<file path="config.mk">
export PLATFORM = asap7
export DESIGN_NAME = decode_in_queue
export DESIGN_NICKNAME = d
export VERILOG_FILES = /design/src/rtl/decode_in_queue.sv
export SDC_FILE = /design/constraint.sdc
export NUM_CORES = 1
export LEC_CHECK = 0
export BUFFER_PORTS_ARGS = -buffer_cell BUFx2_ASAP7_75t_R
export CAP_MARGIN = 20
export CORE_ASPECT_RATIO = 0.5
export CORE_MARGIN = 1
export CORE_UTILIZATION = 48
export CORNER = WC
export DETAILED_ROUTE_END_ITERATION = 10
export GPL_ROUTABILITY_DRIVEN = 1
export PLACE_DENSITY = 0.69
export SLEW_MARGIN = 10
export SYNTH_ARGS = -nofsm -noshare
export SYNTH_HDL_FRONTEND = slang
export SYNTH_SLANG_ARGS = --single-unit
export TNS_END_PERCENT = 1
</file>
<file path="constraint.sdc">
# times in ps, capacitances in fF
create_clock -name clock -period 1165 [get_ports clock]
set_clock_uncertainty 20 [all_clocks]
set_input_delay 174.75 -clock clock [delete_from_list [all_inputs] [get_ports clock]]
set_output_delay 174.75 -clock clock [all_outputs]
set_load 3 [all_outputs]
</file>
<file path="src/rtl/decode_in_queue.sv">
// decode_in_queue: instruction queue between the LC3 fetch and decode stages.
// Holds up to DEPTH {npc, instruction, psr} tuples in a circular buffer and
// presents the oldest one on registered head outputs with valid/ready
// handshakes on both sides. A synchronous flush empties the queue for
// branch/trap redirection.
//
// Optional feature: define DECODE_IN_QUEUE_OVF_CHK_EN to build a sticky
// overflow detector on err_overflow. Without it the port is tied to 0.
module decode_in_queue #(
  parameter int DATA_W = 16,
  parameter int PSR_W  = 3,
  parameter int DEPTH  = 4,
  parameter int CNT_W  = $clog2(DEPTH + 1)
) (
  input  logic              clock,
  input  logic              reset,
  input  logic              flush,
  input  logic              in_valid,
  output logic              in_ready,
  input  logic [DATA_W-1:0] npc_in,
  input  logic [DATA_W-1:0] Instr_dout,
  input  logic [PSR_W-1:0]  psr,
  output logic              out_valid,
  input  logic              out_ready,
  output logic [DATA_W-1:0] npc_out,
  output logic [DATA_W-1:0] instr_out,
  output logic [PSR_W-1:0]  psr_out,
  output logic              enable_decode,
  output logic [CNT_W-1:0]  count,
  output logic              err_overflow
);

  localparam int               PTR_W    = $clog2(DEPTH);
  localparam logic [CNT_W-1:0] FULL_CNT = CNT_W'(DEPTH);

  typedef struct packed {
    logic [DATA_W-1:0] npc;
    logic [DATA_W-1:0] instr;
    logic [PSR_W-1:0]  psr;
  } entry_t;

  entry_t           mem [DEPTH];
  entry_t           in_entry;
  entry_t           head;
  entry_t           head_nxt;
  logic [PTR_W-1:0] wr_ptr;
  logic [PTR_W-1:0] rd_ptr;
  logic [PTR_W-1:0] wr_ptr_nxt;
  logic [PTR_W-1:0] rd_ptr_nxt;
  logic [CNT_W-1:0] count_nxt;
  logic [CNT_W-1:0] remaining;
  logic             push;
  logic             pop;

  assign in_entry = '{npc: npc_in, instr: Instr_dout, psr: psr};

  // Full/empty gating comes straight from registered state, so neither
  // handshake has a combinational path from the other side.
  assign in_ready = (count != FULL_CNT);
  assign push     = in_valid & in_ready;
  assign pop      = out_valid & out_ready;

  // Entries left in the buffer after this cycle's pop, before any push.
  assign remaining = count - CNT_W'(pop);

  // Next-state for pointers, occupancy and the registered head entry.
  always_comb begin
    // NOTE: every variable gets a default first so no path leaves it
    // unassigned; an unassigned path in always_comb infers a latch.
    wr_ptr_nxt = wr_ptr;
    rd_ptr_nxt = rd_ptr;
    count_nxt  = count;
    head_nxt   = head;
    if (flush) begin
      wr_ptr_nxt = '0;
      rd_ptr_nxt = '0;
      count_nxt  = '0;
    end else begin
      if (push) wr_ptr_nxt = wr_ptr + PTR_W'(1);
      if (pop)  rd_ptr_nxt = rd_ptr + PTR_W'(1);
      if (push && !pop)      count_nxt = count + CNT_W'(1);
      else if (pop && !push) count_nxt = count - CNT_W'(1);
      // The next head is either already in the buffer or is the tuple being
      // written right now (queue empty after this cycle's pop).
      if (count_nxt != '0) begin
        if (remaining == '0) head_nxt = in_entry;
        else                 head_nxt = mem[rd_ptr_nxt];
      end
    end
  end

  // Storage write; a flush discards the tuple offered in the same cycle.
  // NOTE: the buffer array has no reset: its contents are only observed
  // through count/pointers, which are reset, so clearing it buys nothing.
  always_ff @(posedge clock) begin
    if (push && !flush) mem[wr_ptr] <= in_entry;
  end

  // Control and head registers.
  always_ff @(posedge clock or posedge reset) begin
    // NOTE: state registers use non-blocking assignments so every flop
    // samples pre-edge values regardless of statement order.
    if (reset) begin
      wr_ptr        <= '0;
      rd_ptr        <= '0;
      count         <= '0;
      out_valid     <= 1'b0;
      enable_decode <= 1'b0;
      head          <= '0;
    end else begin
      wr_ptr        <= wr_ptr_nxt;
      rd_ptr        <= rd_ptr_nxt;
      count         <= count_nxt;
      out_valid     <= (count_nxt != '0);
      enable_decode <= pop & ~flush;
      head          <= head_nxt;
    end
  end

  assign npc_out   = head.npc;
  assign instr_out = head.instr;
  assign psr_out   = head.psr;

`ifdef DECODE_IN_QUEUE_OVF_CHK_EN
  // Sticky overflow: fetch offered a tuple while full; only reset clears it.
  always_ff @(posedge clock or posedge reset) begin
    if (reset)                             err_overflow <= 1'b0;
    else if (in_valid && !in_ready && !flush) err_overflow <= 1'b1;
  end
`else
  assign err_overflow = 1'b0;
`endif

endmodule

</file>
# Yosys cells after proc, flatten, opt, wreduce, memory -nomap -nowiden
# Memory sizes are Yosys's and may differ from the RTL's.
# Cells that the tools add are included.
totals:
  regBits: 44
  latchBits: 0
  mem_bits_rw: 140
  rom_bits: 0
  inputBits: 40
  output_inout_bits: 42
  wordCells: 42
  memories: 1
memory_table:
  columns: ["name", "depth", "width", "read_ports", "rd_clocked_by_memory_dff", "wr", "line_no", "source"]
  rows:
  - ["mem", 4, 35, 1, 0, 1, "42", "entry_t mem [DEPTH];"]
classes:
  addsub: 5
  multipliers: 0
  n_div: 0
  order_cmp: 0
  eq_ne: 1
  shifts: 0
  mux: 12
  bitwise: 4
  n_reduce_logical: 11
op_table:
  columns: ["operator", "count"]
  rows:
  - ["two-way mux 35 bit", 1]
  - ["two-way mux 3 bit", 4]
  - ["two-way mux 2 bit", 5]
  - ["nonzero test 3 bit", 2]
  - ["adder 2 x 1 -> 2 bit, second input constant", 2]
  - ["adder 3 x 1 -> 3 bit, second input constant", 1]
  - ["bitwise AND 1 bit", 3]
  - ["logical AND 1 bit", 3]
  - ["zero test 1 bit", 3]
  - ["zero test 3 bit", 1]
  - ["!= test 3 bit, second input constant", 1]
  - ["subtractor 3 x 1 -> 3 bit", 1]
  - ["subtractor 3 x 1 -> 3 bit, second input constant", 1]
  - ["two-way mux 1 bit", 2]
  - ["AND reduction 2 bit", 1]
  - ["nonzero test 2 bit", 1]
  - ["NOT 1 bit", 1]

# Depth between registers and ports, before layout
# Gate-level depths: netlist of run 1.
depth:
  ltp_word: 9
  depth_mapped: 9
  ltp_nobuf: 6

# Worst setup path after synthesis of run 1
# OpenSTA, ideal clock, no wires.
synth_path:
  path_type: "input -> register"
  from: "input out_ready"
  to: "register head, in the netlist instr_out[10]"
  setup_time_ps: 38.8
  t_arrival_ps: 472.1
  required_time_ps: 1106.2
  setup_slack_ps: 634.1
  path_stages: 9
  n_path_buf: 3
  path_cell_list: "BUFx6f INVx1 OR3x1 AND2x2 BUFx3 BUFx6f AO21x1 OA221x2 OAI22x1"
synth_via:
  elab_chain_cells: 7
  elab_cells_between_ends: 15
  classes_between: "1 x add/sub; 6 x mux; 1 x bitwise; 6 x reduce/logical; 1 x memory"
synth_lines:
  columns: ["element", "line_no", "source"]
  rows:
  - ["start, declared", "24", "input logic out_ready,"]
  - ["bitwise AND 1 bit (*)", "61", "assign pop = out_valid & out_ready;"]
  - ["logical AND 1 bit or zero test 1 bit (tied branches)", "82, 81", null]
  - ["two-way mux 3 bit or logical AND 1 bit (tied branches)", "82, 81", null]
  - ["two-way mux 3 bit", "81", "if (push && !pop) count_nxt = count + CNT_W'(1);"]
  - ["two-way mux 3 bit", "74", "if (flush) begin"]
  - ["nonzero test 3 bit", "85", "if (count_nxt != '0) begin"]
  - ["AND reduction 2 bit (no source line)", null, null]
  - ["end signal, assigned", "116", "head <= head_nxt;"]
  - ["end, declared", "44", "entry_t head;"]
# Every way passes the cells marked *; elsewhere a longest branch is shown, timed or not. The select of a mux whose other input is x is not followed.
# A chain may end at the register's enable or synchronous reset.

# Final worst setup path of run 1
layout_path:
  from: "register count[1]"
  to: "memory mem[1][34] (netlist bit)"
layout_via:
  elab_chain_cells: 5
layout_lines:
  columns: ["element", "line_no", "source"]
  rows:
  - ["start, declared", "29", "output logic [CNT_W-1:0] count,"]
  - ["start signal, assigned", "113", "count <= count_nxt;"]
  - ["!= test 3 bit", "59", "assign in_ready = (count != FULL_CNT);"]
  - ["bitwise AND 1 bit", "60", "assign push = in_valid & in_ready;"]
  - ["logical AND 1 bit", "96", "if (push && !flush) mem[wr_ptr] <= in_entry;"]
  - ["two-way mux 1 bit", "96", null]
  - ["two-way mux 1 bit (implied by the code)", "96", null]
  - ["end, declared", "42", null]
# Every way passes these cells.

==> results_dict.tcl, run 1 <==
set metrics [dict create \
    cp_max_fo 28 \
    nets 1125 \
    p_switching_uw 219 \
    timing.final.max_slew_violations 0 \
    outcome "completed" \
    clock_sinks 184 \
    dieArea_sq_um 362 \
    cts_tree "done" \
    ys_seq_elements 184 \
    synthCells 1021 \
    cts_resized 0 \
    synthDistinctLibCells 35 \
    cap_violations 0 \
    antenna_left 0 \
    clockBufferDepth 2 \
    areaGrowthSynthToFinish_pct 8.91 \
    cp.arrival_ps 785 \
    endpoint_kind "flop" \
    root_buffer "BUFx8" \
    pwr-share-clk_pct 25.7 \
    setup_slack_ps 463 \
    grt_setup_unrepaired "no" \
    totalPowerFinal_uw 707 \
    path_cells "NAND2x2 > OAI21x1 > NOR2x1 > AND3x1 > BUFx2 > NOR2x1 > AO21x1" \
    whs_ps 62.4 \
    initial_core_util_pct 49.5 \
    p_seq_share_pct 41.5 \
    place_area_sq_um 141 \
    io_buffers 80 \
    synthArstFlopShare_pct 23.9 \
    fin_tns_setup_ps 0 \
    cp-start-kind "flop" \
    place_congestion 0.539 \
    internal-power_uw 487 \
    setup_viol 0 \
    clk_latency_ps 115 \
    via_per_inst 8.13 \
    cellPowerDensity_nw_per_um2 4730 \
    register_area_sq_um 57.5 \
    drive_gt1_share_pct 17.7 \
    synth_most_common_cell "AO21x1" \
    yosys_warnings 1 \
    grt_pass1_vias 8826 \
    cts_max_level 4 \
    fin_util_pct 53.9 \
    cts_buffers 17 \
    crit_type "flop to flop" \
    drt_wl_total_mm 2.81 \
    vias 9620 \
    crit_slowest_cell "BUFx2" \
    drc_errors 0 \
    grt_max_degree 87 \
    grt_pass1_wl_mm 4.46 \
    multiInputGateArea_sq_um 68.9 \
    cpMostUsedCell "NOR2x1" \
    synth_area_sq_um 137 \
    dpl.hpwl_mm 1.66 \
    fp.dieH_microns 14.0 \
    hold_class "flop to flop" \
    routedWlPerCell_microns 2.37 \
    fin_area_sq_um 149 \
    hold_viol_final 0 \
    crit_path_max_incr_delay_ps 150 \
    dpl_worst_slack_ps 360 \
    clk_pin_slew_ps 21 \
    fin_crit_ps 702 \
    yosysSeqAreaShare_pct 41.9 \
    avgSynthCellArea_sq_um 0.134 \
    worst_slew_pin_slew_ps 269 \
    core-area_sq_um 277 \
    drtPass1Iterations 4 \
    vdd_ir_drop_max_mv 2.31 \
    netlist.area_leader.share_pct 29.7 \
    fillers 1394 \
    fmax_ghz 1.43 \
    overflow 0 \
    die_width_microns 25.9 \
    rows 43 \
    ys_top_cells_by_area "DFFHQNx1 (30%), AO21x1 (13%), DFFASRHQNx1 (12%), NOR2x1 (9.2%), OR3x1 (7.3%)" \
    synthFlopType "DFFHQNx1" \
    io_pins 82 \
    slew_headroom_pct 15.8 \
    cts_setup_buffers 0 \
    p_comb_share_pct 32.9 \
    diodes 0 \
    crit_required_ps 1249 \
    postCtsHoldBufs 0 \
    dpl.cell_count 1150 \
    drt-initial-drc-count 236 \
    yosys-top-cells-count "AO21x1 (203), NOR2x1 (145), DFFHQNx1 (140), OR3x1 (115), BUFx2 (57)" \
    fin_crit_sh_pct 60.2 \
    fin_cells 1184 \
    leakage_nw 1560 \
    synth_top_cell_by_area "DFFHQNx1" \
    swShare_pct 30.9 \
    gr-usage-all-layers_pct 9.54 \
]
flip-flops by register name, indices dropped and copies added (netlist names):
name           cells
count              3
enable_decode      1
instr_out         16
mem              140
npc_out           16
out_valid          1
psr_out            3
rd_ptr             2
wr_ptr             2
layer usage:
| metal | vias to the layer above | track usage (%) | wire length, microns |
|---|---|---|---|
| M5 | 0 | 2.52 | 79 |
| M4 | 87 | 2.25 | 236 |
| M7 | - | 0 | 0 |
| M2 | 5360 | 23.3 | 1170 |
| M3 | 503 | 18.5 | 1330 |
| M6 | 0 | 0 | 0 |
| M1 | 3670 | - | - |
final cells by class:
| class | instances | area share, % |
|---|---|---|
| clock buffer | 24 | 5.27 |
| tie | 45 | 1.32 |
| clock inverter | 8 | 0.488 |
| sequential | 184 | 38.5 |
| multi-input combinational | 685 | 46.1 |
| timing repair buffer | 98 | 5.00 |
| inverter | 54 | 1.67 |
| tap | 86 | 1.68 |
logic make-up (layout without fill, tap and decap cells):
group                     Yosys count  after routing  synth area share, %
AOI/OAI and AO/OA                 328            328                 26.9
xor gates and xnor gates            4              4                0.467
buffers and inverters             150            184                 7.82
other                               2             45               0.0637
and+or+nand+nor                   353            353                 22.9
DFF                               184            184                 41.9
power groups by stage:
stage | combinational, mW | clock, mW | sequential (mW)
after detailed placement | 0.231 | 0 | 0.297
after global routing | 0.245 | 0.187 | 0.297
after CTS | 0.233 | 0.183 | 0.293
after floorplan | 0.201 | 0 | 0.291
final | 0.232 | 0.182 | 0.293
after global placement | 0.229 | 0 | 0.296
worst max-delay path, delay by kind of cell, from the launching register on:
kind	cells	cell delay, ps
and+or+nand+nor	4	282
AOI/OAI and AO/OA	2	99
DFF	1	131
buffers and inverters	1	150
final timing paths:
kind / from / end / slack (ps) / depth (start not counted)
hold / removal: npc_out[6] / npc_out[6] / 62 / 1
setup reg to reg: count[1] / mem[1][34] / 463 / 7
max in group asynchronous: reset / instr_out[14] / 862 / 3
hold reg to reg: npc_out[6] / npc_out[6] / 62 / 1
min in group asynchronous: reset / npc_out[12] / 74 / 2
setup / recovery: count[1] / mem[1][34] / 463 / 7
layout by cell type, fill, tap and decap left out, types with 2 or more instances in the layout:
cell type	n
TIEHIx1	44
BUFx16f	16
OR4x1	2
OA211x2	9
BUFx24	5
BUFx5	4
DFFHQNx1	140
INVx1	47
BUFx2	89
BUFx3	3
OAI22x1	28
AOI22x1	6
NAND2x1	8
OA21x2	2
OA22x2	7
AND2x2	4
AND4x1	30
OAI21x1	36
BUFx8	2
OR2x2	2
OR3x1	115
AO21x1	203
DFFASRHQNx1	44
INVx3	5
INVx5	5
AND3x1	45
INVx2	5
XNOR2x2	3
AOI21x1	7
OA221x2	28
NOR2x1	145
Power figures use the tool's default switching activity.
==> run 2, diff against run 1 <==
Settings changed: PLACE_DENSITY 0.69 to 0.71.
Clock period 1165 ps to 630 ps, I/O delays scaled along.
==> run 2 against run 1 <==
Against the previous run: via count up 1.3%; critical path depth unchanged; die area did not move; largest power group unchanged; largest cell class unchanged; core utilization about the same; fmax grew 23%; design area barely moved; clock-buffer cell count increased by 3.
==> results_dict.tcl, run 2 (same netlist as run 1, synthesis figures left out) <==
set metrics [dict create \
    outcome "completed" \
    vias 9746 \
    swShare_pct 31.5 \
    totalPowerFinal_mw 1.26 \
    diodes 0 \
    largest_register_ffs 140 \
    timing.final.max_slew_violations 0 \
    drc_errors 0 \
    cp-start-kind "flop" \
    grt_max_degree 85 \
    slew_headroom_pct 23.3 \
    endpoint_kind "flop" \
    place_congestion 0.527 \
    p_switching_uw 395 \
    clk_pin_slew_ps 21 \
    die_width_microns 25.9 \
    fin_tns_setup_ps 0 \
    cts_resized 0 \
    cap_violations 0 \
    cp_max_fo 48 \
    areaGrowthSynthToFinish_pct 8.95 \
    dieArea_sq_um 362 \
    layout_common_cells "AO21x1 (203), NOR2x1 (145), DFFHQNx1 (140)" \
    pwr-share-clk_pct 22.6 \
    cp.arrival_ps 619 \
    gr-usage-all-layers_pct 9.46 \
    p_comb_share_pct 34.2 \
    leakage_nw 1560 \
    p_seq_share_pct 43.2 \
    routedWlPerCell_microns 2.33 \
    via_per_inst 8.11 \
    grt_pass1_vias 8956 \
    crit_required_ps 681 \
    overflow 0 \
    drt-initial-drc-count 269 \
    grt_setup_unrepaired "no" \
    drt_wl_total_mm 2.80 \
    drtPass1Iterations 4 \
    clock_sinks 184 \
    initial_core_util_pct 49.5 \
    cts_max_level 4 \
    drive_gt1_share_pct 18.9 \
    hold_class "input pin to flop" \
    setup_viol 0 \
    rows 43 \
    cts_tree "done" \
    cts_buffers 17 \
    nets 1143 \
    fin_crit_sh_pct 90.2 \
    fin_cells 1201 \
    fin_crit_ps 568 \
    final_common_cell "AO21x1" \
    place_area_sq_um 142 \
    worst_slew_pin_slew_ps 246 \
    clockBufferDepth 2 \
    fmax_ghz 1.76 \
    fp.dieH_microns 14.0 \
    clk_latency_ps 116 \
    io_pins 82 \
    internal-power_uw 858 \
    dpl.hpwl_mm 1.65 \
    dpl.cell_count 1157 \
    vdd_ir_drop_max_mv 3.35 \
    regMostFlops "mem" \
    crit_type "flop to flop" \
    fin_area_sq_um 150 \
    root_buffer "BUFx8" \
    hold_viol_final 0 \
    io_buffers 80 \
    cellPowerDensity_nw_per_um2 8390 \
    antenna_left 0 \
    core-area_sq_um 277 \
    grt_pass1_wl_mm 4.44 \
]
-- run 2: cell count changes in the layout (fill, tap and decap cells not counted) --
cell,change
BUFx2,+12
BUFx5,+3
BUFx4f,+4
BUFx24,-5
BUFx6f,+2
BUFx3,+3
BUFx10,+2
INVx5,-4
-- run 2: final cells by class --
class,instances,area (sq um)
Tap cell,86,2.51
Multi-Input combinational cell,685,68.9
Clock buffer,27,6.75
Timing Repair Buffer,116,9.07
Sequential cell,184,57.5
Inverter,54,2.49
Tie cell,45,1.97
Clock inverter,4,0.321
Fill cell,1379,128
-- run 2: worst paths after layout --
kind	endpoint	start	slack, ps	depth (start not counted)
max	npc_out[1]	count[1]	62	7
min	mem[3][17]	Instr_dout[14]	3	2
max reg2reg	npc_out[1]	count[1]	62	7
min reg2reg	npc_out[0]	npc_out[0]	63	1
max in group asynchronous	npc_out[5]	reset	400	3
min in group asynchronous	instr_out[15]	reset	19	2
-- run 2: power by group through the flow --
stage | Combinational, mW | Clock (mW) | Sequential [mW]
3_3_place_gp | 0.423 | 0 | 0.547
2_1_floorplan | 0.371 | 0 | 0.537
5_1_grt | 0.450 | 0.294 | 0.550
6_report | 0.429 | 0.284 | 0.542
3_5_place_dp | 0.427 | 0 | 0.549
4_1_cts | 0.430 | 0.285 | 0.542
-- run 2: critical path, cell delays in order, from the launching register on --
cell	delay, ps
DFFASRHQNx1	121
NAND2x2	34
OAI21x1	71
OR3x1	47
OA211x2	43
BUFx6f	84
OAI21x1	45
OAI22x1	29
-- run 2: routing by layer --
layer / vias to the layer above / wire length [microns] / global-route usage (%) / part of all wire [%]
M1: 3705 / - / - / -
M5: 0 / 87 / 2.81 / 3.1
M3: 624 / 1310 / 18.2 / 47
M7: - / 0 / 0 / 0
M4: 90 / 278 / 2.31 / 9.9
M2: 5327 / 1130 / 22.9 / 40
M6: 0 / 0 / 0 / 0
-- run 2: repair_timing --
item / in CTS / in global routing
setup endpoints to repair: 0 / 0
setup buffers: 0 / 0
endpoints found under the hold margin: 30 / 7
hold buffers: 9 / 4
-- run 2: through the flow --
stage | setup slack [ps] | util (%) | hold WS (ps)
detailed placement | 75.6 | 51.1 | 63.3
global placement | 89.7 | 51.1 | 62.4
finish | 61.6 | 54.0 | 3.48
CTS | 70.4 | 53.9 | 0.428
global route | 39.5 | 54.0 | 0.281
floorplan | 147 | - | 59.4
